### src/rtl/ws2812_frame_driver.sv
// WS2812 frame driver: streams a ROWSxCOLS frame buffer to an LED chain on one data line.
// Pixels are prefetched into a hold buffer during the first bit of the previous LED so bits run back to back.
module ws2812_frame_driver #(
    parameter int ROWS       = 16,
    parameter int COLS       = 12,
    parameter int BPP        = 24,
    parameter int ADDR_W     = 8,
    parameter int TBIT       = 63,
    parameter int T0H        = 20,
    parameter int T1H        = 40,
    parameter int TRES       = 3000,
    parameter int SERPENTINE = 1,
    parameter logic [BPP-1:0] ON_COLOR  = BPP'(24'h00FF00),
    parameter logic [BPP-1:0] OFF_COLOR = '0
) (
    input  logic              CLOCK_50,
    input  logic              reset_n,
    input  logic              start,
    input  logic              mono,
    output logic [ADDR_W-1:0] pix_addr,
    output logic              pix_rd,
    input  logic [BPP-1:0]    pix_data,
    output logic              dout,
    output logic              busy,
    output logic              frame_done
);
    localparam int N    = ROWS * COLS;
    localparam int CMAX = (TBIT > TRES) ? TBIT : TRES;
    localparam int CW   = $clog2(CMAX + 1);
    localparam int BW   = $clog2(BPP + 1);
    localparam int LW   = $clog2(N + 1);
    localparam int KW   = $clog2(COLS + 1);

    localparam logic [CW-1:0]     TBIT_M1 = CW'(TBIT - 1);
    localparam logic [CW-1:0]     T0H_C   = CW'(T0H);
    localparam logic [CW-1:0]     T1H_C   = CW'(T1H);
    localparam logic [CW-1:0]     TRES_M1 = CW'(TRES - 1);
    localparam logic [CW-1:0]     TRES_M2 = CW'((TRES >= 2) ? TRES - 2 : 0);
    localparam logic [BW-1:0]     BPP_M1  = BW'(BPP - 1);
    localparam logic [LW-1:0]     N_M1    = LW'(N - 1);
    localparam logic [KW-1:0]     COLS_M1 = KW'(COLS - 1);
    localparam logic [ADDR_W-1:0] COLS_A  = ADDR_W'(COLS);
    localparam logic [ADDR_W-1:0] COLS_A1 = ADDR_W'(COLS - 1);

    typedef enum logic [2:0] {IDLE, FETCH, LOAD, SEND, LATCH} state_t;

    state_t            state_q;
    logic [CW-1:0]     cnt_q;
    logic [BW-1:0]     bit_q;
    logic [LW-1:0]     led_q;
    logic [KW-1:0]     col_q, col_d;
    logic              odd_q, odd_d;
    logic [ADDR_W-1:0] base_q, base_d, addr_d, addr_q;
    logic [BPP-1:0]    shift_q, hold_q;
    logic              mono_q, pf_rd_q, pf_q;
    logic              dout_q, busy_q, done_q, rd_q;
    logic              issue_d;

    function automatic logic [BPP-1:0] colour(input logic [BPP-1:0] x, input logic m);
        return m ? (x[0] ? ON_COLOR : OFF_COLOR) : x;
    endfunction

    // Row/column walk of the LED chain; base_q tracks row*COLS so no multiplier is needed.
    always_comb begin
        col_d  = col_q + 1'b1;
        odd_d  = odd_q;
        base_d = base_q;
        if (col_q == COLS_M1) begin
            col_d  = '0;
            odd_d  = ~odd_q;
            base_d = base_q + COLS_A;
        end
        if (SERPENTINE != 0 && odd_q) addr_d = base_q + COLS_A1 - ADDR_W'(col_q);
        else                          addr_d = base_q + ADDR_W'(col_q);
        issue_d = (state_q == IDLE && start) ||
                  (state_q == LOAD && N > 1) ||
                  (state_q == SEND && cnt_q == TBIT_M1 && bit_q == BPP_M1 && int'(led_q) < N - 2);
    end

    always_ff @(posedge CLOCK_50 or negedge reset_n) begin
        if (!reset_n) begin
            state_q <= IDLE;
            cnt_q   <= '0;
            bit_q   <= '0;
            led_q   <= '0;
            col_q   <= '0;
            odd_q   <= 1'b0;
            base_q  <= '0;
            addr_q  <= '0;
            shift_q <= '0;
            hold_q  <= '0;
            mono_q  <= 1'b0;
            pf_rd_q <= 1'b0;
            pf_q    <= 1'b0;
            dout_q  <= 1'b0;
            busy_q  <= 1'b0;
            done_q  <= 1'b0;
            rd_q    <= 1'b0;
        end else begin
            rd_q    <= 1'b0;
            done_q  <= 1'b0;
            dout_q  <= 1'b0;
            pf_rd_q <= issue_d && state_q != IDLE;
            pf_q    <= pf_rd_q;
            if (pf_q) hold_q <= colour(pix_data, mono_q);
            case (state_q)
                IDLE: if (start) begin
                    state_q <= FETCH;
                    busy_q  <= 1'b1;
                    mono_q  <= mono;
                end
                FETCH: state_q <= LOAD;
                LOAD: begin
                    shift_q <= colour(pix_data, mono_q);
                    cnt_q   <= '0;
                    bit_q   <= '0;
                    led_q   <= '0;
                    state_q <= SEND;
                end
                SEND: begin
                    dout_q <= cnt_q < (shift_q[BPP-1] ? T1H_C : T0H_C);
                    if (cnt_q != TBIT_M1) begin
                        cnt_q <= cnt_q + 1'b1;
                    end else begin
                        cnt_q <= '0;
                        if (bit_q != BPP_M1) begin
                            bit_q   <= bit_q + 1'b1;
                            shift_q <= shift_q << 1;
                        end else if (led_q == N_M1) begin
                            state_q <= LATCH;
                            done_q  <= (TRES == 1);
                        end else begin
                            bit_q   <= '0;
                            led_q   <= led_q + 1'b1;
                            shift_q <= hold_q;
                        end
                    end
                end
                LATCH: begin
                    if (cnt_q == TRES_M1) begin
                        state_q <= IDLE;
                        busy_q  <= 1'b0;
                        col_q   <= '0;
                        odd_q   <= 1'b0;
                        base_q  <= '0;
                    end else begin
                        cnt_q  <= cnt_q + 1'b1;
                        done_q <= (cnt_q == TRES_M2);
                    end
                end
                default: state_q <= IDLE;
            endcase
            if (issue_d) begin
                rd_q   <= 1'b1;
                addr_q <= addr_d;
                col_q  <= col_d;
                odd_q  <= odd_d;
                base_q <= base_d;
            end
        end
    end

    assign dout       = dout_q;
    assign busy       = busy_q;
    assign frame_done = done_q;
    assign pix_rd     = rd_q;
    assign pix_addr   = addr_q;
endmodule

### config.mk
export PLATFORM = asap7
export DESIGN_NAME = ws2812_frame_driver
export DESIGN_NICKNAME = d
export VERILOG_FILES = /design/src/rtl/ws2812_frame_driver.sv
export SDC_FILE = /design/constraint.sdc
export NUM_CORES = 1
export LEC_CHECK = 0
export BUFFER_PORTS_ARGS = -buffer_cell BUFx2_ASAP7_75t_R
export CAP_MARGIN = 20
export CELL_PAD_IN_SITES_DETAIL_PLACEMENT = 1
export CELL_PAD_IN_SITES_GLOBAL_PLACEMENT = 1
export CORE_MARGIN = 2
export CORE_UTILIZATION = 50
export CORNER = TC
export DETAILED_ROUTE_END_ITERATION = 16
export GPL_TIMING_DRIVEN = 1
export PLACE_DENSITY = 0.86
export SYNTH_ARGS = -nofsm -noshare
export SYNTH_HDL_FRONTEND = slang
export SYNTH_SLANG_ARGS = --single-unit
### constraint.sdc
# times in ps, capacitances in fF
create_clock -name CLOCK_50 -period 660 [get_ports CLOCK_50]
set_clock_uncertainty 20 [all_clocks]
set_input_delay 132 -clock CLOCK_50 [delete_from_list [all_inputs] [get_ports CLOCK_50]]
set_output_delay 132 -clock CLOCK_50 [all_outputs]
set_load 1 [all_outputs]
### asap7_excerpts/config.mk
# Excerpt of asap7/config.mk
# A value set with ?= is a default, which the design's own settings replace.
export DONT_USE_CELLS          = *x1p*_ASAP7* *xp*_ASAP7*
export DONT_USE_CELLS          += SDF* ICG*
export MIN_ROUTING_LAYER       ?= M2
export MIN_CLK_ROUTING_LAYER   ?= M4
export MAX_ROUTING_LAYER       ?= M7
### asap7_excerpts/tech.lef
# Excerpt of asap7/lef/asap7_tech_1x_201209.lef
LAYER M1
  TYPE ROUTING ;
  DIRECTION VERTICAL ;
  PITCH 0.036 ;
  WIDTH 0.018 ;
END M1
LAYER M2
  TYPE ROUTING ;
  DIRECTION HORIZONTAL ;
  WIDTH 0.018 ;
  PITCH 0.045 0.036 ;
END M2
LAYER M3
  TYPE ROUTING ;
  DIRECTION VERTICAL ;
  PITCH 0.036 ;
  WIDTH 0.018 ;
END M3
LAYER M4
  TYPE ROUTING ;
  DIRECTION HORIZONTAL ;
  PITCH 0.048 ;
  WIDTH 0.024 ;
END M4
LAYER M5
  TYPE ROUTING ;
  DIRECTION VERTICAL ;
  PITCH 0.048 ;
  WIDTH 0.024 ;
END M5
LAYER M6
  TYPE ROUTING ;
  DIRECTION HORIZONTAL ;
  PITCH 0.064 ;
  WIDTH 0.032 ;
END M6
LAYER M7
  TYPE ROUTING ;
  DIRECTION VERTICAL ;
  PITCH 0.064 ;
  WIDTH 0.032 ;
  TYPE ROUTING ;
  DIRECTION VERTICAL ;
END M7
# Excerpt of asap7/lef/asap7sc7p5t_28_R_1x_220121a.lef
SITE asap7sc7p5t
  CLASS CORE ;
  SIZE 0.054 BY 0.270 ;
END asap7sc7p5t
### asap7_excerpts/setRC.tcl
# Excerpt of asap7/setRC.tcl
# kohm/um and fF/um, for estimates until the routed wires are extracted.
set_layer_rc -layer M2 -resistance 4.62311E-02 -capacitance 1.84542E-01
set_layer_rc -layer M3 -resistance 3.63251E-02 -capacitance 1.53955E-01
set_layer_rc -layer M4 -resistance 2.03083E-02 -capacitance 1.89434E-01
set_layer_rc -layer M5 -resistance 1.93005E-02 -capacitance 1.71593E-01
set_layer_rc -layer M6 -resistance 1.18619E-02 -capacitance 1.76146E-01
set_layer_rc -layer M7 -resistance 1.25311E-02 -capacitance 1.47030E-01
set_wire_rc -signal -resistance 3.23151E-02 -capacitance 1.73323E-01
set_wire_rc -clock -resistance 5.13971E-02 -capacitance 1.44549E-01
### asap7_excerpts/cells.lib
/* Parts of the Liberty data used for synthesis and timing (excerpt, values as in the source). It
   holds, for a selection of cell families, the type with the most total area after synthesis (run
   1). It also covers part of the worst setup path after synthesis (run 1). Delay tables are given
   for some arcs of that path. Units and nominal conditions, the same in each file, are given once.
   Other cells, attributes and tables are omitted. */
/* asap7/lib/NLDM/asap7sc7p5t_AO_RVT_TT_nldm_211120.lib.gz */
library (asap7sc7p5t_AO_RVT_TT_nldm_211120) {
  delay_model : table_lookup;
  capacitive_load_unit (1,ff);
  leakage_power_unit : "1pW";
  time_unit : "1ps";
  voltage_unit : "1V";
  input_threshold_pct_fall : 50;
  input_threshold_pct_rise : 50;
  nom_temperature : 25;
  nom_voltage : 0.7;
  output_threshold_pct_fall : 50;
  output_threshold_pct_rise : 50;
  slew_lower_threshold_pct_fall : 10;
  slew_lower_threshold_pct_rise : 10;
  slew_upper_threshold_pct_fall : 90;
  slew_upper_threshold_pct_rise : 90;
  operating_conditions (PVT_0P7V_25C) {
    process : 1;
    temperature : 25;
    voltage : 0.7;
  }
  cell (AO21x1_ASAP7_75t_R) {
    area : 0.08748;
    leakage_power () {
      value : 121.333;
    }
    pin (Y) {
      direction : output;
      function : "(A1 * A2) + (B)";
    }
    pin (A1) {
      direction : input;
      capacitance : 0.556025;
    }
    pin (A2) {
      direction : input;
      capacitance : 0.57002;
    }
    pin (B) {
      direction : input;
      capacitance : 0.570737;
    }
  }
}
/* asap7/lib/NLDM/asap7sc7p5t_OA_RVT_TT_nldm_211120.lib.gz */
library (asap7sc7p5t_OA_RVT_TT_nldm_211120) {
  cell (OA21x2_ASAP7_75t_R) {
    area : 0.10206;
    leakage_power () {
      value : 177.822;
    }
    pin (Y) {
      direction : output;
      function : "(A1 * B) + (A2 * B)";
    }
    pin (A1) {
      direction : input;
      capacitance : 0.554684;
    }
    pin (A2) {
      direction : input;
      capacitance : 0.584891;
    }
    pin (B) {
      direction : input;
      capacitance : 0.572654;
    }
  }
}
/* asap7/lib/NLDM/asap7sc7p5t_SEQ_RVT_TT_nldm_220123.lib */
library (asap7sc7p5t_SEQ_RVT_TT_nldm_220123) {
  lu_table_template (delay_template_7x7) {
    variable_1 : input_net_transition;
    variable_2 : total_output_net_capacitance;
  }
  cell (DFFASRHQNx1_ASAP7_75t_R) {
    area : 0.37908;
    leakage_power () {
      value : 288.555;
    }
    pin (QN) {
      direction : output;
      function : "IQN";
      timing () {
        related_pin : "CLK";
        timing_sense : non_unate;
        timing_type : rising_edge;
        cell_fall (delay_template_7x7) {
          index_1 ("5, 10, 20, 40, 80, 160, 320");
          index_2 ("0.72, 1.44, 2.88, 5.76, 11.52, 23.04, 46.08");
          values ( \
            "52.3163, 58.133, 67.2161, 80.6453, 102.26, 141.037, 216.121", \
            "54.0278, 59.8579, 68.9454, 82.3745, 103.994, 142.767, 217.848", \
            "57.3852, 63.2169, 72.3062, 85.7377, 107.359, 146.133, 221.215", \
            "63.0432, 68.8819, 77.9739, 91.4094, 113.046, 151.79, 226.828", \
            "71.2421, 77.1001, 86.1947, 99.6339, 121.274, 160.028, 235.072", \
            "82.509, 88.3227, 97.4044, 110.844, 132.466, 171.227, 246.26", \
            "97.6352, 103.419, 112.47, 125.896, 147.549, 186.348, 261.403" \
          );
        }
      }
    }
    pin (CLK) {
      direction : input;
      capacitance : 0.462899;
    }
    pin (D) {
      direction : input;
      capacitance : 0.561679;
    }
    pin (RESETN) {
      direction : input;
      capacitance : 0.73979;
    }
    pin (SETN) {
      direction : input;
      capacitance : 1.07945;
    }
    ff (IQN,IQNN) {
      clear : "!SETN";
      clocked_on : "CLK";
      next_state : "!D";
      preset : "!RESETN";
    }
  }
}
/* asap7/lib/NLDM/asap7sc7p5t_SIMPLE_RVT_TT_nldm_211120.lib.gz */
library (asap7sc7p5t_SIMPLE_RVT_TT_nldm_211120) {
  lu_table_template (delay_template_7x7_x1) {
    variable_1 : input_net_transition;
    variable_2 : total_output_net_capacitance;
  }
  cell (AND3x1_ASAP7_75t_R) {
    area : 0.08748;
    leakage_power () {
      value : 100.76;
    }
    pin (Y) {
      direction : output;
      function : "(A * B * C)";
    }
    pin (A) {
      direction : input;
      capacitance : 0.589755;
    }
    pin (B) {
      direction : input;
      capacitance : 0.553015;
    }
    pin (C) {
      direction : input;
      capacitance : 0.55229;
    }
  }
  cell (NAND2x1_ASAP7_75t_R) {
    area : 0.08748;
    leakage_power () {
      value : 91.2355;
    }
    pin (Y) {
      direction : output;
      function : "(!A) + (!B)";
    }
    pin (A) {
      direction : input;
      capacitance : 0.990183;
    }
    pin (B) {
      direction : input;
      capacitance : 0.990331;
    }
  }
  cell (OR5x1_ASAP7_75t_R) {
    area : 0.11664;
    pin (Y) {
      direction : output;
      function : "(A) + (B) + (C) + (D) + (E)";
      timing () {
        related_pin : "E";
        timing_sense : positive_unate;
        timing_type : combinational;
        cell_fall (delay_template_7x7_x1) {
          index_1 ("5, 10, 20, 40, 80, 160, 320");
          index_2 ("0.72, 1.44, 2.88, 5.76, 11.52, 23.04, 46.08");
          values ( \
            "45.4282, 49.9858, 57.2298, 69.0952, 89.6148, 127.793, 202.651", \
            "46.5301, 51.051, 58.3369, 70.1981, 90.7104, 128.885, 203.747", \
            "48.4148, 52.9409, 60.2208, 72.0801, 92.6114, 130.787, 205.631", \
            "51.6454, 56.1852, 63.4548, 75.3126, 95.836, 134.026, 208.878", \
            "56.4926, 61.1164, 68.4875, 80.4544, 101.062, 139.182, 214.048", \
            "62.7173, 67.5539, 75.1443, 87.3886, 108.389, 146.953, 221.826", \
            "71.0968, 76.2651, 84.3625, 97.1768, 118.579, 157.382, 232.573" \
          );
        }
      }
    }
    pin (A) {
      direction : input;
      capacitance : 0.516661;
    }
    pin (B) {
      direction : input;
      capacitance : 0.469667;
    }
    pin (C) {
      direction : input;
      capacitance : 0.468006;
    }
    pin (D) {
      direction : input;
      capacitance : 0.468636;
    }
    pin (E) {
      direction : input;
      capacitance : 0.505944;
    }
  }
}
# Use of the excerpt's cells after synthesis (run 1)

Instances and area:

| cell             | count | total area (um^2) |
|---|---|---|
| DFFASRHQNx1      | 102   | 38.666 |
| AO21x1           | 61    | 5.336 |
| OA21x2           | 50    | 5.103 |
| AND3x1           | 56    | 4.899 |
| NAND2x1          | 45    | 3.937 |
| OR5x1            | 6     | 0.700 |
| other types (33) | 308   | 27.994 |
| all cells        | 628   | 86.634 |

# Worst setup path after synthesis (run 1), arc by arc

No wires, ideal clock.

Kind: reg-to-reg
Launch clock arrival: 0.0 ps

Arc by arc:

| cell        | timing arc | transitions  | input transition (ps) | fanout | load capacitance (fF) | arc delay (ps) |
|---|---|---|---|---|---|---|
| DFFASRHQNx1 | CLK -> QN  | rise -> fall | 0.0                   | 7      | 4.62                  | 73.6 |
| OR4x1       | B -> Y     | fall -> fall | 49.2                  | 4      | 2.24                  | 51.6 |
| OR3x1       | C -> Y     | fall -> fall | 24.9                  | 1      | 0.51                  | 31.0 |
| OR5x1       | E -> Y     | fall -> fall | 11.2                  | 1      | 1.20                  | 49.8 |
| BUFx6f      | A -> Y     | fall -> fall | 19.8                  | 10     | 6.38                  | 23.8 |
| AND2x4      | A -> Y     | fall -> fall | 12.1                  | 6      | 7.14                  | 26.2 |
| INVx6       | A -> Y     | fall -> rise | 17.5                  | 10     | 6.90                  | 12.8 |
| BUFx12f     | A -> Y     | rise -> rise | 14.8                  | 10     | 5.30                  | 18.3 |
| AO21x1      | A1 -> Y    | rise -> rise | 9.1                   | 1      | 0.55                  | 17.0 |
| AO22x2      | B1 -> Y    | rise -> rise | 9.6                   | 1      | 0.56                  | 20.1 |

Arrival: 324.1 ps
Data required time: 621.1 ps
Path slack: 297.0 ps

==> flow_summary.html, run 1 <==
<table>
<tr><th>Metric</th><th>Value</th></tr>
<tr><th colspan="2">Outcome</th></tr>
<tr><td>Result of the run</td><td>complete, no violations</td></tr>
<tr><th colspan="2">Clock network</th></tr>
<tr><td>TritonCTS Buffers</td><td>9</td></tr>
<tr><td>Htree depth</td><td>3</td></tr>
<tr><td>Post-CTS clock slew at the launch and capture registers of the worst setup and hold paths</td><td>29 ps</td></tr>
<tr><td>Clk Latency, worst-skew pair</td><td>68 ps</td></tr>
<tr><td>Number of buffers inserted by post-CTS setup repair</td><td>0</td></tr>
<tr><td>Hold-fix buffers at CTS</td><td>0</td></tr>
<tr><td>Clock sink count</td><td>between 100 and 150</td></tr>
<tr><td>Max Root-Sink Buffers</td><td>2</td></tr>
<tr><td>Clock tree from TritonCTS</td><td>done</td></tr>
<tr><td>Post-CTS resize count</td><td>0</td></tr>
<tr><td>CTS root buf</td><td>BUFx4</td></tr>
<tr><th colspan="2">Yosys</th></tr>
<tr><td>Synth area leaders</td><td>DFFASRHQNx1 (45%), AO21x1 (6.2%), OA21x2 (5.9%)</td></tr>
<tr><td>Most frequently used flop master after synthesis</td><td>DFFASRHQNx1</td></tr>
<tr><td>Share of the yosys chip area belonging to registers</td><td>0.446</td></tr>
<tr><td>Synth Register Bits</td><td>just over 100</td></tr>
<tr><td>Post-synth ARST share</td><td>1.00</td></tr>
<tr><td>Netlist Area Pre-Place</td><td>86.6 µm²</td></tr>
<tr><td>Largest area contributor in the synthesized netlist</td><td>DFFASRHQNx1</td></tr>
<tr><td>Number of distinct library cells after synthesis</td><td>39</td></tr>
<tr><td>Synthesized area per cell</td><td>around 0.14 µm²</td></tr>
<tr><td>Number of instances in the synthesized netlist</td><td>around 630</td></tr>
<tr><td>Top-count cell post-synth</td><td>DFFASRHQNx1</td></tr>
<tr><td>Synth top area share</td><td>0.446</td></tr>
<tr><td>Synth top cells by count</td><td>DFFASRHQNx1 (102), INVx1 (76), AO21x1 (61), AND3x1 (56), OA21x2 (50)</td></tr>
<tr><td>Total of warnings raised by yosys</td><td>1</td></tr>
<tr><th colspan="2">Drt</th></tr>
<tr><td>Detailed Routing Iterations Pass 1</td><td>4</td></tr>
<tr><td>Mean number of vias per cell</td><td>around 7.4</td></tr>
<tr><td>Average wire length per cell after detail routing</td><td>approximately 2.2 µm</td></tr>
<tr><td>Drt initial violations</td><td>208</td></tr>
<tr><td>DRT Wirelength</td><td>between 1500 and 2000 µm</td></tr>
<tr><td>Vias</td><td>6289</td></tr>
<tr><td>DRC violations left</td><td>0</td></tr>
<tr><td>Number of nets with antenna violations after detailed routing</td><td>0</td></tr>
<tr><th colspan="2">Die</th></tr>
<tr><td>Number of top-level pins</td><td>40</td></tr>
<tr><td>Floorplan Core Area</td><td>between 150 and 200 µm²</td></tr>
<tr><td>Horizontal die dimension</td><td>roughly 17 µm</td></tr>
<tr><td>Area of the die</td><td>295 µm²</td></tr>
<tr><td>Initial standard-cell utilization of the core</td><td>0.512</td></tr>
<tr><td>Die height</td><td>roughly 17 µm</td></tr>
<tr><td># rows</td><td>48</td></tr>
<tr><th colspan="2">Worst hold path</th></tr>
<tr><td>Instance count along the most critical hold path</td><td>1</td></tr>
<tr><td>Worst hold endpoint</td><td>pf_q$_DFF_PN0_</td></tr>
<tr><td>Beginning of the worst hold path</td><td>pf_rd_q$_DFF_PN0_</td></tr>
<tr><td>Class of the tightest hold or removal check</td><td>flip-flop to flip-flop</td></tr>
<tr><th colspan="2">Placed design</th></tr>
<tr><td>Estimated wirelength of the detail-placed design</td><td>1290 µm</td></tr>
<tr><td>Weighted congestion reported at the end of routability-driven placement</td><td>around 0.55</td></tr>
<tr><td>Worst Setup Slack post-DPL</td><td>about 170 ps</td></tr>
<tr><td>Port-buffer cells</td><td>39</td></tr>
<tr><th colspan="2">Final layout</th></tr>
<tr><td>Antenna cell count</td><td>0</td></tr>
<tr><td>Footprint of the flip-flops and latches</td><td>38.7 µm²</td></tr>
<tr><td>Layout Nets</td><td>~780</td></tr>
<tr><td>Fraction of final layout cells sized beyond drive strength 1</td><td>0.245</td></tr>
<tr><td>Layout filler cell count</td><td>1221</td></tr>
<tr><td>Area of combinational cells with multiple inputs</td><td>approximately 41 µm²</td></tr>
<tr><td>Area growth, synth to finish</td><td>10.7%</td></tr>
<tr><th colspan="2">Pwr</th></tr>
<tr><td>Leakage power total</td><td>around 64 nW</td></tr>
<tr><td>Total power per unit cell area</td><td>between 9000 and 10000 nW/µm²</td></tr>
<tr><td>Worst-case vdd ir drop</td><td>2.25 mV</td></tr>
<tr><th colspan="2">Job</th></tr>
<tr><td>Max-cap violation count</td><td>0</td></tr>
<tr><th colspan="2">GRT</th></tr>
<tr><td>First-pass GRT wire length</td><td>3000 µm</td></tr>
<tr><td>Maximum number of pins on one net before global-route repair</td><td>a little over 100</td></tr>
<tr><td>Gr usage total</td><td>0.0758</td></tr>
<tr><td>Gr ovfl total</td><td>0</td></tr>
<tr><td>Via count of the first global-routing pass</td><td>5987</td></tr>
<tr><th colspan="2">Critical path</th></tr>
<tr><td>Depth of the worst register-to-register path</td><td>7</td></tr>
<tr><td>Data required time of the critical path</td><td>just under 700 ps</td></tr>
<tr><td>Maximum fanout count along the critical path</td><td>25</td></tr>
<tr><td>Worst Setup Path Type</td><td>flip-flop to flip-flop</td></tr>
<tr><td>Arrival @ worst endpoint</td><td>~520 ps</td></tr>
<tr><td>Reg-to-reg startpoint</td><td>state_q[0]$_DFFE_PN0P_</td></tr>
<tr><td>Crit end category</td><td>flip-flop</td></tr>
<tr><td>Destination of the worst register-to-register timing path</td><td>shift_q[7]$_DFFE_PN0P_</td></tr>
<tr><td>CP startpoint kind</td><td>flip-flop</td></tr>
<tr><td>Worst setup slack for register-to-register paths</td><td>165 ps</td></tr>
<tr><th colspan="2">Timing</th></tr>
<tr><td>Max-slew violation count</td><td>0</td></tr>
<tr><td>Worst Tran Pin Value</td><td>between 150 and 200 ps</td></tr>
<tr><td>Hold Vio Cnt, Final</td><td>0</td></tr>
<tr><td>Total negative setup slack</td><td>0 ps</td></tr>
<tr><td>Final worst-path cycle share</td><td>0.751</td></tr>
<tr><td>RSZ-0062 raised after global routing</td><td>no</td></tr>
<tr><td>Final-report setup violation count</td><td>0</td></tr>
<tr><td>Shortest clock period the worst path allows after layout</td><td>495 ps</td></tr>
<tr><td>Minimum setup slack in the final design</td><td>about 160 ps</td></tr>
<tr><td>Highest attainable clock frequency</td><td>~2000 MHz</td></tr>
<tr><td>Rel. slew slack</td><td>0.416</td></tr>
</table>
==> layer usage <==
metal | part of all wire | vias to the layer above | routed length (µm) | GRT usage
M1 | - | 2315 | - | -
M2 | 0.37 | 3598 | 694 | 0.169
M3 | 0.52 | 329 | 975 | 0.162
M4 | 0.080 | 47 | 148 | 0.0185
M5 | 0.023 | 0 | 42 | 0.0170
M6 | 0 | 0 | 0 | 0
M7 | 0 | - | 0 | 0
==> registers in the layout, summed over array words and instances, names as in the netlist <==
signal      count
pf_q            1
cnt_q          12
dout            1
pf_rd_q         1
led_q           8
pix_rd          1
mono_q          1
state_q         3
col_q           4
bit_q           5
odd_q           1
hold_q         24
pix_addr        8
shift_q        24
frame_done      1
base_q          6
busy            1
==> worst max-delay path, stage by stage (launching register included) <==
cell	delay, ps
DFFASRHQNx1	97
INVx1	32
AND3x1	101
OA21x2	49
AO21x1	75
BUFx3	57
OR3x1	22
OA21x2	21
==> where the power goes <==
group / total [mW] / leakage [nW] / internal [mW] / switching, mW
Clock: 0.105 / 2.17 / 0.0451 / 0.0599
Combinational: 0.496 / 45.1 / 0.242 / 0.254
Sequential: 0.320 / 16.7 / 0.258 / 0.0621
Total: 0.921 / 64.0 / 0.545 / 0.376
==> layout by cell type, fill, tap and decap left out, types with 4 or more instances in the layout <==
cell,synthesis,final
DFFASRHQNx1,102,102
TIEHIx1,1,102
INVx1,76,76
AO21x1,61,61
AND3x1,56,56
OA21x2,50,50
NAND2x1,45,45
BUFx2,32,38
OR3x1,33,33
OA211x2,26,26
OAI21x1,18,18
NOR2x1,17,17
AND2x2,16,16
AOI21x1,13,13
AND4x1,10,10
OR2x2,9,9
BUFx4,0,9
OR4x1,8,8
OR5x1,6,6
XOR2x2,6,6
AOI22x1,6,6
BUFx3,1,6
XNOR2x2,5,5
AO32x1,4,4
==> worst max path at each step <==
| stage | from | to | cells after the start |
|---|---|---|---|
| detailed placement | state_q[0]$_DFFE_PN0P_ | shift_q[4]$_DFFE_PN0P_ | 7 |
| finish | state_q[0]$_DFFE_PN0P_ | shift_q[7]$_DFFE_PN0P_ | 7 |
| CTS | state_q[0]$_DFFE_PN0P_ | shift_q[7]$_DFFE_PN0P_ | 7 |
| global route | state_q[0]$_DFFE_PN0P_ | shift_q[7]$_DFFE_PN0P_ | 7 |
| global placement | state_q[0]$_DFFE_PN0P_ | shift_q[4]$_DFFE_PN0P_ | 7 |
| floorplan | cnt_q[3]$_DFFE_PN0P_ | base_q[3]$_DFFE_PN0P_ | 9 |
==> final cells by class <==
cell class                 instances  area share
tie                              102      0.0465
timing repair buffer              45      0.0359
sequential                       102       0.403
multi-input combinational        411       0.432
clock buffer                      12      0.0160
clock inverter                     2     0.00167
inverter                          77      0.0359
tap                               96      0.0292
==> logic make-up (layout without fill, tap and decap cells) <==
logic type / Yosys count / in the layout / synth area share
and+or+nand+nor: 206 / 206 / 0.215
DFF: 102 / 102 / 0.446
other: 1 / 102 / 0.000505
AOI/OAI and AO/OA: 194 / 194 / 0.242
xor gates and xnor gates: 11 / 11 / 0.0204
buffers and inverters: 114 / 136 / 0.0754
==> through the flow <==
stage / instance area (µm²) / instances / power [mW] / util / hold WS (ps)
3_5_place_dp: 94.2 / 833 / 0.817 / 0.556 / 28.2
4_1_cts: 95.9 / 847 / 0.921 / 0.566 / 26.9
3_3_place_gp: 94.2 / 833 / 0.804 / 0.556 / 27.3
6_report: 95.9 / 847 / 0.921 / 0.566 / 26.6
5_1_grt: 95.9 / 847 / 0.955 / 0.566 / 29.3
2_1_floorplan: 91.1 / 729 / 0.765 / - / 26.6
Power figures use the tool's default switching activity.
==> run 2: changes to the inputs <==
--- a/config.mk
+++ b/config.mk
@@ -10,11 +10,11 @@
 export CELL_PAD_IN_SITES_DETAIL_PLACEMENT = 1
 export CELL_PAD_IN_SITES_GLOBAL_PLACEMENT = 1
 export CORE_MARGIN = 2
-export CORE_UTILIZATION = 50
+export CORE_UTILIZATION = 45
 export CORNER = TC
 export DETAILED_ROUTE_END_ITERATION = 16
 export GPL_TIMING_DRIVEN = 1
-export PLACE_DENSITY = 0.86
+export PLACE_DENSITY = 0.82
 export SYNTH_ARGS = -nofsm -noshare
 export SYNTH_HDL_FRONTEND = slang
 export SYNTH_SLANG_ARGS = --single-unit
==> constraint.sdc (replaced) <==
# times in ps, capacitances in fF
create_clock -name CLOCK_50 -period 430 [get_ports CLOCK_50]
set_clock_uncertainty 20 [all_clocks]
set_input_delay 86 -clock CLOCK_50 [delete_from_list [all_inputs] [get_ports CLOCK_50]]
set_output_delay 86 -clock CLOCK_50 [all_outputs]
set_load 1 [all_outputs]
==> run 2 against run 1 <==
Net effect: worst setup slack got worse by 130 ps; cell area rose by 0.96%; global-route usage fell by 0.74 points; routed wire length fell by 2.3%; first-iteration DRC count rose by 8.7%; critical path type unchanged.
==> flow_summary.html, run 2 (same netlist as run 1, synthesis figures left out) <==
<table>
<tr><th>Metric</th><th>Value</th></tr>
<tr><th colspan="2">Placed design</th></tr>
<tr><td>Number of cells after detailed placement</td><td>around 850</td></tr>
<tr><td>Worst Setup Slack post-DPL</td><td>44.3 ps</td></tr>
<tr><td>Placed Instance Area</td><td>approximately 95 µm²</td></tr>
<tr><td>Estimated wirelength of the detail-placed design</td><td>1280 µm</td></tr>
<tr><td>Port-buffer cells</td><td>39</td></tr>
<tr><td>Weighted congestion reported at the end of routability-driven placement</td><td>0.563</td></tr>
<tr><th colspan="2">Final layout</th></tr>
<tr><td>Area growth, synth to finish</td><td>11.7%</td></tr>
<tr><td>Top flop regs</td><td>hold_q x24, shift_q x24, cnt_q x12</td></tr>
<tr><td>Fraction of final layout cells sized beyond drive strength 1</td><td>0.256</td></tr>
<tr><td>Antenna cell count</td><td>0</td></tr>
<tr><td>Layout Nets</td><td>about 790</td></tr>
<tr><td>Commonest non-fill, non-tap cells in the layout</td><td>DFFASRHQNx1 (102), TIEHIx1 (102), INVx1 (76)</td></tr>
<tr><td>Final instance count without filler cells</td><td>about 860</td></tr>
<tr><td>Non-Filler Cell Area, Final</td><td>96.8 µm²</td></tr>
<tr><th colspan="2">Pwr</th></tr>
<tr><td>Worst-case vdd ir drop</td><td>between 3 and 4 mV</td></tr>
<tr><td>Leakage power total</td><td>~65 nW</td></tr>
<tr><td>Total power per unit cell area</td><td>~15000 nW/µm²</td></tr>
<tr><th colspan="2">Timing</th></tr>
<tr><td>Worst Tran Pin Value</td><td>between 150 and 200 ps</td></tr>
<tr><td>Hold Vio Cnt, Final</td><td>0</td></tr>
<tr><td>Max-slew violation count</td><td>0</td></tr>
<tr><td>Worst hold margin</td><td>just under 1 ps</td></tr>
<tr><td>Highest attainable clock frequency</td><td>roughly 2500 MHz</td></tr>
<tr><td>Total negative setup slack</td><td>0 ps</td></tr>
<tr><td>Final worst-path cycle share</td><td>0.918</td></tr>
<tr><td>Final-report setup violation count</td><td>0</td></tr>
<tr><td>Minimum setup slack in the final design</td><td>between 30 and 40 ps</td></tr>
<tr><td>RSZ-0062 raised after global routing</td><td>no</td></tr>
<tr><td>Rel. slew slack</td><td>0.506</td></tr>
<tr><td>Shortest clock period the worst path allows after layout</td><td>between 300 and 400 ps</td></tr>
<tr><th colspan="2">Critical path</th></tr>
<tr><td>Data required time of the critical path</td><td>about 460 ps</td></tr>
<tr><td>Worst setup slack for register-to-register paths</td><td>35 ps</td></tr>
<tr><td>Crit end category</td><td>flip-flop</td></tr>
<tr><td>Slowest CP cell</td><td>DFFASRHQNx1</td></tr>
<tr><td>CP startpoint kind</td><td>flip-flop</td></tr>
<tr><td>Maximum fanout count along the critical path</td><td>16</td></tr>
<tr><td>Biggest cell delay along the critical path</td><td>between 70 and 80 ps</td></tr>
<tr><td>Arrival @ worst endpoint</td><td>between 400 and 500 ps</td></tr>
<tr><td>Cell chain of the critical path</td><td>OR4x1, OR4x2, OAI21x1, OA21x2, BUFx3, AND4x1, AO21x1</td></tr>
<tr><td>Worst Setup Path Type</td><td>flip-flop to flip-flop</td></tr>
<tr><th colspan="2">Drt</th></tr>
<tr><td>DRC violations left</td><td>0</td></tr>
<tr><td>Vias</td><td>slightly above 6000</td></tr>
<tr><td>Mean number of vias per cell</td><td>between 7 and 8</td></tr>
<tr><td>Average wire length per cell after detail routing</td><td>between 2 and 2.5 µm</td></tr>
<tr><td>DR WL M4</td><td>~130 µm</td></tr>
<tr><td>Sum of M3 wire segment lengths after detailed routing</td><td>925 µm</td></tr>
<tr><td>DRT Wirelength</td><td>approximately 1800 µm</td></tr>
<tr><td>Detailed-routing wirelength on M2</td><td>between 700 and 800 µm</td></tr>
<tr><td>Drt initial violations</td><td>226</td></tr>
<tr><td>Detailed Routing Iterations Pass 1</td><td>4</td></tr>
<tr><td>Number of nets with antenna violations after detailed routing</td><td>0</td></tr>
<tr><th colspan="2">Clock network</th></tr>
<tr><td>Htree depth</td><td>3</td></tr>
<tr><td>CTS root buf</td><td>BUFx4</td></tr>
<tr><td>Post-CTS clock slew at the launch and capture registers of the worst setup and hold paths</td><td>about 32 ps</td></tr>
<tr><td>Hold-fix buffers at CTS</td><td>0</td></tr>
<tr><td>Max Root-Sink Buffers</td><td>2</td></tr>
<tr><td>Clock sink count</td><td>102</td></tr>
<tr><td>Clk Latency, worst-skew pair</td><td>a little under 70 ps</td></tr>
<tr><td>TritonCTS Buffers</td><td>9</td></tr>
<tr><td>Post-CTS resize count</td><td>0</td></tr>
<tr><td>Number of buffers inserted by post-CTS setup repair</td><td>0</td></tr>
<tr><td>Clock tree from TritonCTS</td><td>done</td></tr>
<tr><th colspan="2">Die</th></tr>
<tr><td>Number of top-level pins</td><td>40</td></tr>
<tr><td>Initial standard-cell utilization of the core</td><td>0.466</td></tr>
<tr><td>Horizontal die dimension</td><td>between 15 and 20 µm</td></tr>
<tr><td># rows</td><td>50</td></tr>
<tr><td>Floorplan Core Area</td><td>~190 µm²</td></tr>
<tr><td>Area of the die</td><td>approximately 320 µm²</td></tr>
<tr><td>Die height</td><td>17.9 µm</td></tr>
<tr><th colspan="2">GRT</th></tr>
<tr><td>Maximum number of pins on one net before global-route repair</td><td>between 70 and 80</td></tr>
<tr><td>Via count of the first global-routing pass</td><td>5904</td></tr>
<tr><td>Gr ovfl total</td><td>0</td></tr>
<tr><td>Gr usage total</td><td>0.0683</td></tr>
<tr><td>First-pass GRT wire length</td><td>between 2000 and 3000 µm</td></tr>
<tr><th colspan="2">Worst hold path</th></tr>
<tr><td>Class of the tightest hold or removal check</td><td>primary input to asynchronous set/reset pin</td></tr>
<tr><th colspan="2">Outcome</th></tr>
<tr><td>Result of the run</td><td>complete, no violations</td></tr>
<tr><th colspan="2">Job</th></tr>
<tr><td>Max-cap violation count</td><td>0</td></tr>
</table>
## run 2: changes by cell type in the layout (fill, tap and decap cells not counted), sizes merged
cell / before / now
BUF: 57 / 64
INV: 79 / 83
## run 2: final cells by class
cell class	instances	area, µm²
Fill cell	1284	89.1
Multi-Input combinational cell	411	41.4
Sequential cell	102	38.7
Tie cell	102	4.46
Timing Repair Buffer	54	4.29
Inverter	77	3.44
Tap cell	100	2.92
Clock buffer	10	1.09
Clock inverter	6	0.554
## run 2: report_power, final
| part | leakage (nW) | switching, mW | internal, mW |
|---|---|---|---|
| sequential | 16.7 | 0.0886 | 0.395 |
| combinational | 46.6 | 0.395 | 0.382 |
| clock | 1.98 | 0.102 | 0.0535 |
| total | 65.3 | 0.585 | 0.831 |
## run 2: worst paths after layout
| kind | start | cells past startpoint | end |
|---|---|---|---|
| hold / removal | reset_n | 1 | hold_q[11]$_DFFE_PN0P_ |
| setup reg to reg | cnt_q[2]$_DFFE_PN0P_ | 7 | bit_q[2]$_DFFE_PN0P_ |
| max in group asynchronous | reset_n | 2 | shift_q[5]$_DFFE_PN0P_ |
| setup / recovery | cnt_q[2]$_DFFE_PN0P_ | 7 | bit_q[2]$_DFFE_PN0P_ |
| min in group CLOCK_50 | mono | 2 | mono_q$_DFFE_PN0P_ |
| hold reg to reg | pf_rd_q$_DFF_PN0_ | 1 | pf_q$_DFF_PN0_ |
## run 2: per-layer routing
metal  global-route usage  part of all wire  up-vias
M3                  0.143              0.51      277
M4                 0.0187             0.072       29
M1                      -                 -     2335
M2                  0.157              0.40     3556
M7                      0                 0        -
M6                      0                 0        0
M5                 0.0131             0.015        0
## run 2: through the flow
stage | total power, mW | utilization
after floorplan | 1.17 | -
after global placement | 1.25 | 0.512
after detailed placement | 1.27 | 0.512
after CTS | 1.42 | 0.521
after global routing | 1.47 | 0.521
final | 1.42 | 0.521
## run 2: critical path: cells and delay by family (launching register included)
| family | cells | cell delay (ps) |
|---|---|---|
| and+or+nand+nor | 3 | 137 |
| AOI/OAI and AO/OA | 3 | 98 |
| DFF | 1 | 77 |
| buffers and inverters | 1 | 41 |
==> run 3: changes to the inputs <==
--- a/config.mk
+++ b/config.mk
@@ -5,6 +5,7 @@
 export SDC_FILE = /design/constraint.sdc
 export NUM_CORES = 1
 export LEC_CHECK = 0
+export ABC_AREA = 1
 export BUFFER_PORTS_ARGS = -buffer_cell BUFx2_ASAP7_75t_R
 export CAP_MARGIN = 20
 export CELL_PAD_IN_SITES_DETAIL_PLACEMENT = 1
@@ -15,6 +16,7 @@
 export DETAILED_ROUTE_END_ITERATION = 16
 export GPL_TIMING_DRIVEN = 1
 export PLACE_DENSITY = 0.82
+export SLEW_MARGIN = 20
 export SYNTH_ARGS = -nofsm -noshare
 export SYNTH_HDL_FRONTEND = slang
 export SYNTH_SLANG_ARGS = --single-unit
==> run 3 against run 2 <==
Net effect: combinational power fell by 63%; fmax fell by 3.3%; first-iteration DRC count fell by 43%; sequential share of layout area fell by 2.8 points; critical path depth rose by 1; clock-buffer cell count fell by 1; hold slack improved by 8.7 ps; power fell by 39%; routed wire length fell by 0.50%; register-to-register slack got worse by 13 ps; worst setup slack got worse by 13 ps; via count fell by 1.6%; critical endpoint is now shift_q[16]$_DFFE_PN0P_; largest cell class unchanged.
==> flow_summary.html, run 3 <==
<table>
<tr><th>Metric</th><th>Value</th></tr>
<tr><th colspan="2">Outcome</th></tr>
<tr><td>Result of the run</td><td>complete, no violations</td></tr>
<tr><th colspan="2">Pwr</th></tr>
<tr><td>Worst-case vdd ir drop</td><td>approximately 2.6 mV</td></tr>
<tr><td>Total power consumption of the routed design</td><td>~0.86 mW</td></tr>
<tr><td>Total power per unit cell area</td><td>around 8300 nW/µm²</td></tr>
<tr><td>Leakage power total</td><td>75.3 nW</td></tr>
<tr><th colspan="2">Die</th></tr>
<tr><td>Area of the die</td><td>338 µm²</td></tr>
<tr><td>Number of top-level pins</td><td>40</td></tr>
<tr><td>Horizontal die dimension</td><td>around 18 µm</td></tr>
<tr><td># rows</td><td>52</td></tr>
<tr><td>Floorplan Core Area</td><td>about 200 µm²</td></tr>
<tr><td>Initial standard-cell utilization of the core</td><td>0.463</td></tr>
<tr><td>Die height</td><td>between 15 and 20 µm</td></tr>
<tr><th colspan="2">Yosys</th></tr>
<tr><td>Number of distinct library cells after synthesis</td><td>33</td></tr>
<tr><td>Synth top cells by count</td><td>DFFASRHQNx1 (102), INVx1 (83), NOR2x1 (81), OAI21x1 (71), NAND2x1 (62)</td></tr>
<tr><td>Synth top area share</td><td>0.415</td></tr>
<tr><td>Number of instances in the synthesized netlist</td><td>676</td></tr>
<tr><td>Total of warnings raised by yosys</td><td>1</td></tr>
<tr><td>Synth area leaders</td><td>DFFASRHQNx1 (42%), OAI21x1 (8.9%), NOR2x1 (7.6%)</td></tr>
<tr><td>Most frequently used flop master after synthesis</td><td>DFFASRHQNx1</td></tr>
<tr><td>Netlist Area Pre-Place</td><td>93.1 µm²</td></tr>
<tr><td>Share of the yosys chip area belonging to registers</td><td>0.415</td></tr>
<tr><td>Largest area contributor in the synthesized netlist</td><td>DFFASRHQNx1</td></tr>
<tr><td>Synthesized area per cell</td><td>roughly 0.14 µm²</td></tr>
<tr><td>Top-count cell post-synth</td><td>DFFASRHQNx1</td></tr>
<tr><td>Synth Register Bits</td><td>~100</td></tr>
<tr><td>Post-synth ARST share</td><td>1.00</td></tr>
<tr><th colspan="2">Final layout</th></tr>
<tr><td>Top flop regs</td><td>hold_q x24, shift_q x24, cnt_q x12</td></tr>
<tr><td>Final instance count without filler cells</td><td>a little over 900</td></tr>
<tr><td>Utilization of the core after routing</td><td>0.518</td></tr>
<tr><td>Layout Nets</td><td>830</td></tr>
<tr><td>Antenna cell count</td><td>0</td></tr>
<tr><td>Fraction of final layout cells sized beyond drive strength 1</td><td>0.180</td></tr>
<tr><td>Commonest non-fill, non-tap cells in the layout</td><td>DFFASRHQNx1 (102), TIEHIx1 (102), INVx1 (83)</td></tr>
<tr><td>Area of combinational cells with multiple inputs</td><td>about 48 µm²</td></tr>
<tr><td>Footprint of the flip-flops and latches</td><td>slightly below 40 µm²</td></tr>
<tr><td>Layout filler cell count</td><td>1375</td></tr>
<tr><td>Area growth, synth to finish</td><td>11.8%</td></tr>
<tr><th colspan="2">Timing</th></tr>
<tr><td>Total negative setup slack</td><td>0 ps</td></tr>
<tr><td>Highest attainable clock frequency</td><td>~2500 MHz</td></tr>
<tr><td>Rel. slew slack</td><td>0.490</td></tr>
<tr><td>Shortest clock period the worst path allows after layout</td><td>around 410 ps</td></tr>
<tr><td>Final worst-path cycle share</td><td>0.949</td></tr>
<tr><td>Final-report setup violation count</td><td>0</td></tr>
<tr><td>Max-slew violation count</td><td>0</td></tr>
<tr><td>Worst Tran Pin Value</td><td>between 150 and 200 ps</td></tr>
<tr><td>RSZ-0062 raised after global routing</td><td>no</td></tr>
<tr><td>Worst hold margin</td><td>approximately 9.7 ps</td></tr>
<tr><td>Hold Vio Cnt, Final</td><td>0</td></tr>
<tr><th colspan="2">Clock network</th></tr>
<tr><td>Number of buffers inserted by post-CTS setup repair</td><td>0</td></tr>
<tr><td>Htree depth</td><td>3</td></tr>
<tr><td>Post-CTS resize count</td><td>0</td></tr>
<tr><td>TritonCTS Buffers</td><td>9</td></tr>
<tr><td>Clock sink count</td><td>between 100 and 150</td></tr>
<tr><td>Hold-fix buffers at CTS</td><td>0</td></tr>
<tr><td>Post-CTS clock slew at the launch and capture registers of the worst setup and hold paths</td><td>35 ps</td></tr>
<tr><td>CTS root buf</td><td>BUFx4</td></tr>
<tr><td>Clock tree from TritonCTS</td><td>done</td></tr>
<tr><td>Clk Latency, worst-skew pair</td><td>70 ps</td></tr>
<tr><td>Max Root-Sink Buffers</td><td>2</td></tr>
<tr><th colspan="2">Drt</th></tr>
<tr><td>DRT Wirelength</td><td>approximately 1800 µm</td></tr>
<tr><td>Vias</td><td>~6000</td></tr>
<tr><td>Drt initial violations</td><td>around 130</td></tr>
<tr><td>Detailed Routing Iterations Pass 1</td><td>4</td></tr>
<tr><td>Mean number of vias per cell</td><td>between 6 and 7</td></tr>
<tr><td>DRC violations left</td><td>0</td></tr>
<tr><td>Number of nets with antenna violations after detailed routing</td><td>0</td></tr>
<tr><td>Average wire length per cell after detail routing</td><td>approximately 2.0 µm</td></tr>
<tr><th colspan="2">Critical path</th></tr>
<tr><td>Maximum fanout count along the critical path</td><td>58</td></tr>
<tr><td>Data required time of the critical path</td><td>around 460 ps</td></tr>
<tr><td>Arrival @ worst endpoint</td><td>between 400 and 500 ps</td></tr>
<tr><td>CP startpoint kind</td><td>flip-flop</td></tr>
<tr><td>Worst Setup Path Type</td><td>flip-flop to flip-flop</td></tr>
<tr><td>Crit end category</td><td>flip-flop</td></tr>
<tr><th colspan="2">GRT</th></tr>
<tr><td>Maximum number of pins on one net before global-route repair</td><td>between 50 and 60</td></tr>
<tr><td>Gr usage total</td><td>0.0664</td></tr>
<tr><td>First-pass GRT wire length</td><td>roughly 3000 µm</td></tr>
<tr><td>Via count of the first global-routing pass</td><td>just over 6000</td></tr>
<tr><td>Gr ovfl total</td><td>0</td></tr>
<tr><th colspan="2">Placed design</th></tr>
<tr><td>Port-buffer cells</td><td>39</td></tr>
<tr><td>Number of cells after detailed placement</td><td>895</td></tr>
<tr><td>Weighted congestion reported at the end of routability-driven placement</td><td>roughly 0.56</td></tr>
<tr><td>Estimated wirelength of the detail-placed design</td><td>1350 µm</td></tr>
<tr><th colspan="2">Worst hold path</th></tr>
<tr><td>Class of the tightest hold or removal check</td><td>primary input to asynchronous set/reset pin</td></tr>
<tr><th colspan="2">Job</th></tr>
<tr><td>Max-cap violation count</td><td>0</td></tr>
</table>
==> run 3: metal layers <==
metal | share of wire | GRT usage | routed length (µm) | up-vias
M7 | 0 | 0 | 0 | -
M1 | - | - | - | 2342
M6 | 0 | 0 | 0 | 0
M5 | 0.017 | 0.0116 | 30 | 0
M4 | 0.055 | 0.0179 | 99 | 26
M3 | 0.54 | 0.144 | 979 | 211
M2 | 0.39 | 0.147 | 699 | 3520
==> run 3: report_power, final <==
| group | switching, mW | internal [mW] | total [mW] |
|---|---|---|---|
| logic | 0.140 | 0.145 | 0.285 |
| clock network | 0.110 | 0.0497 | 0.159 |
| registers | 0.0781 | 0.340 | 0.418 |
==> run 3: cell type report <==
class,count,share of cell area
multi-input combinational,452,0.459
tap,104,0.0291
clock buffer,9,0.00883
sequential,102,0.372
clock inverter,7,0.0135
inverter,85,0.0362
tie,102,0.0429
timing repair buffer,50,0.0390
==> run 3: path summary, 6_finish.rpt <==
check	from	to	slack (ps)	cells past startpoint
max in group asynchronous	reset_n	cnt_q[9]$_DFFE_PN0P_	253	2
min in group CLOCK_50	mono	mono_q$_DFFE_PN0P_	12	2
max	led_q[1]$_DFFE_PN0P_	shift_q[16]$_DFFE_PN0P_	22	8
min	reset_n	hold_q[12]$_DFFE_PN0P_	10	1
max reg2reg	led_q[1]$_DFFE_PN0P_	shift_q[16]$_DFFE_PN0P_	22	8
min reg2reg	pf_rd_q$_DFF_PN0_	pf_q$_DFF_PN0_	19	1
==> run 3: cells by family (layout without fill, tap and decap cells) <==
kind of cell / Yosys count / count (layout) / share of synthesized area
xor+xnor: 29 / 29 / 0.0500
flops: 102 / 102 / 0.415
buf+inv: 121 / 151 / 0.0710
compound gates: 206 / 206 / 0.243
other cells: 1 / 102 / 0.000470
fa+ha+maj: 1 / 1 / 0.00141
simple gates: 216 / 216 / 0.219
==> run 3: critical path, stage by stage (launching register included) <==
cell	delay, ps
DFFASRHQNx1	88
NOR2x1	32
AND3x1	49
NAND2x1	19
OA21x2	32
OAI21x1	16
BUFx6f	50
NOR2x1	35
AOI21x1	18
==> run 3: per-stage QoR <==
step / area [µm²] / worst slack (ps)
floorplan: 97.5 / 91.2
global placement: 102 / 48.9
detailed placement: 102 / 39.5
CTS: 104 / 32.9
global route: 104 / 19.8
finish: 104 / 21.9
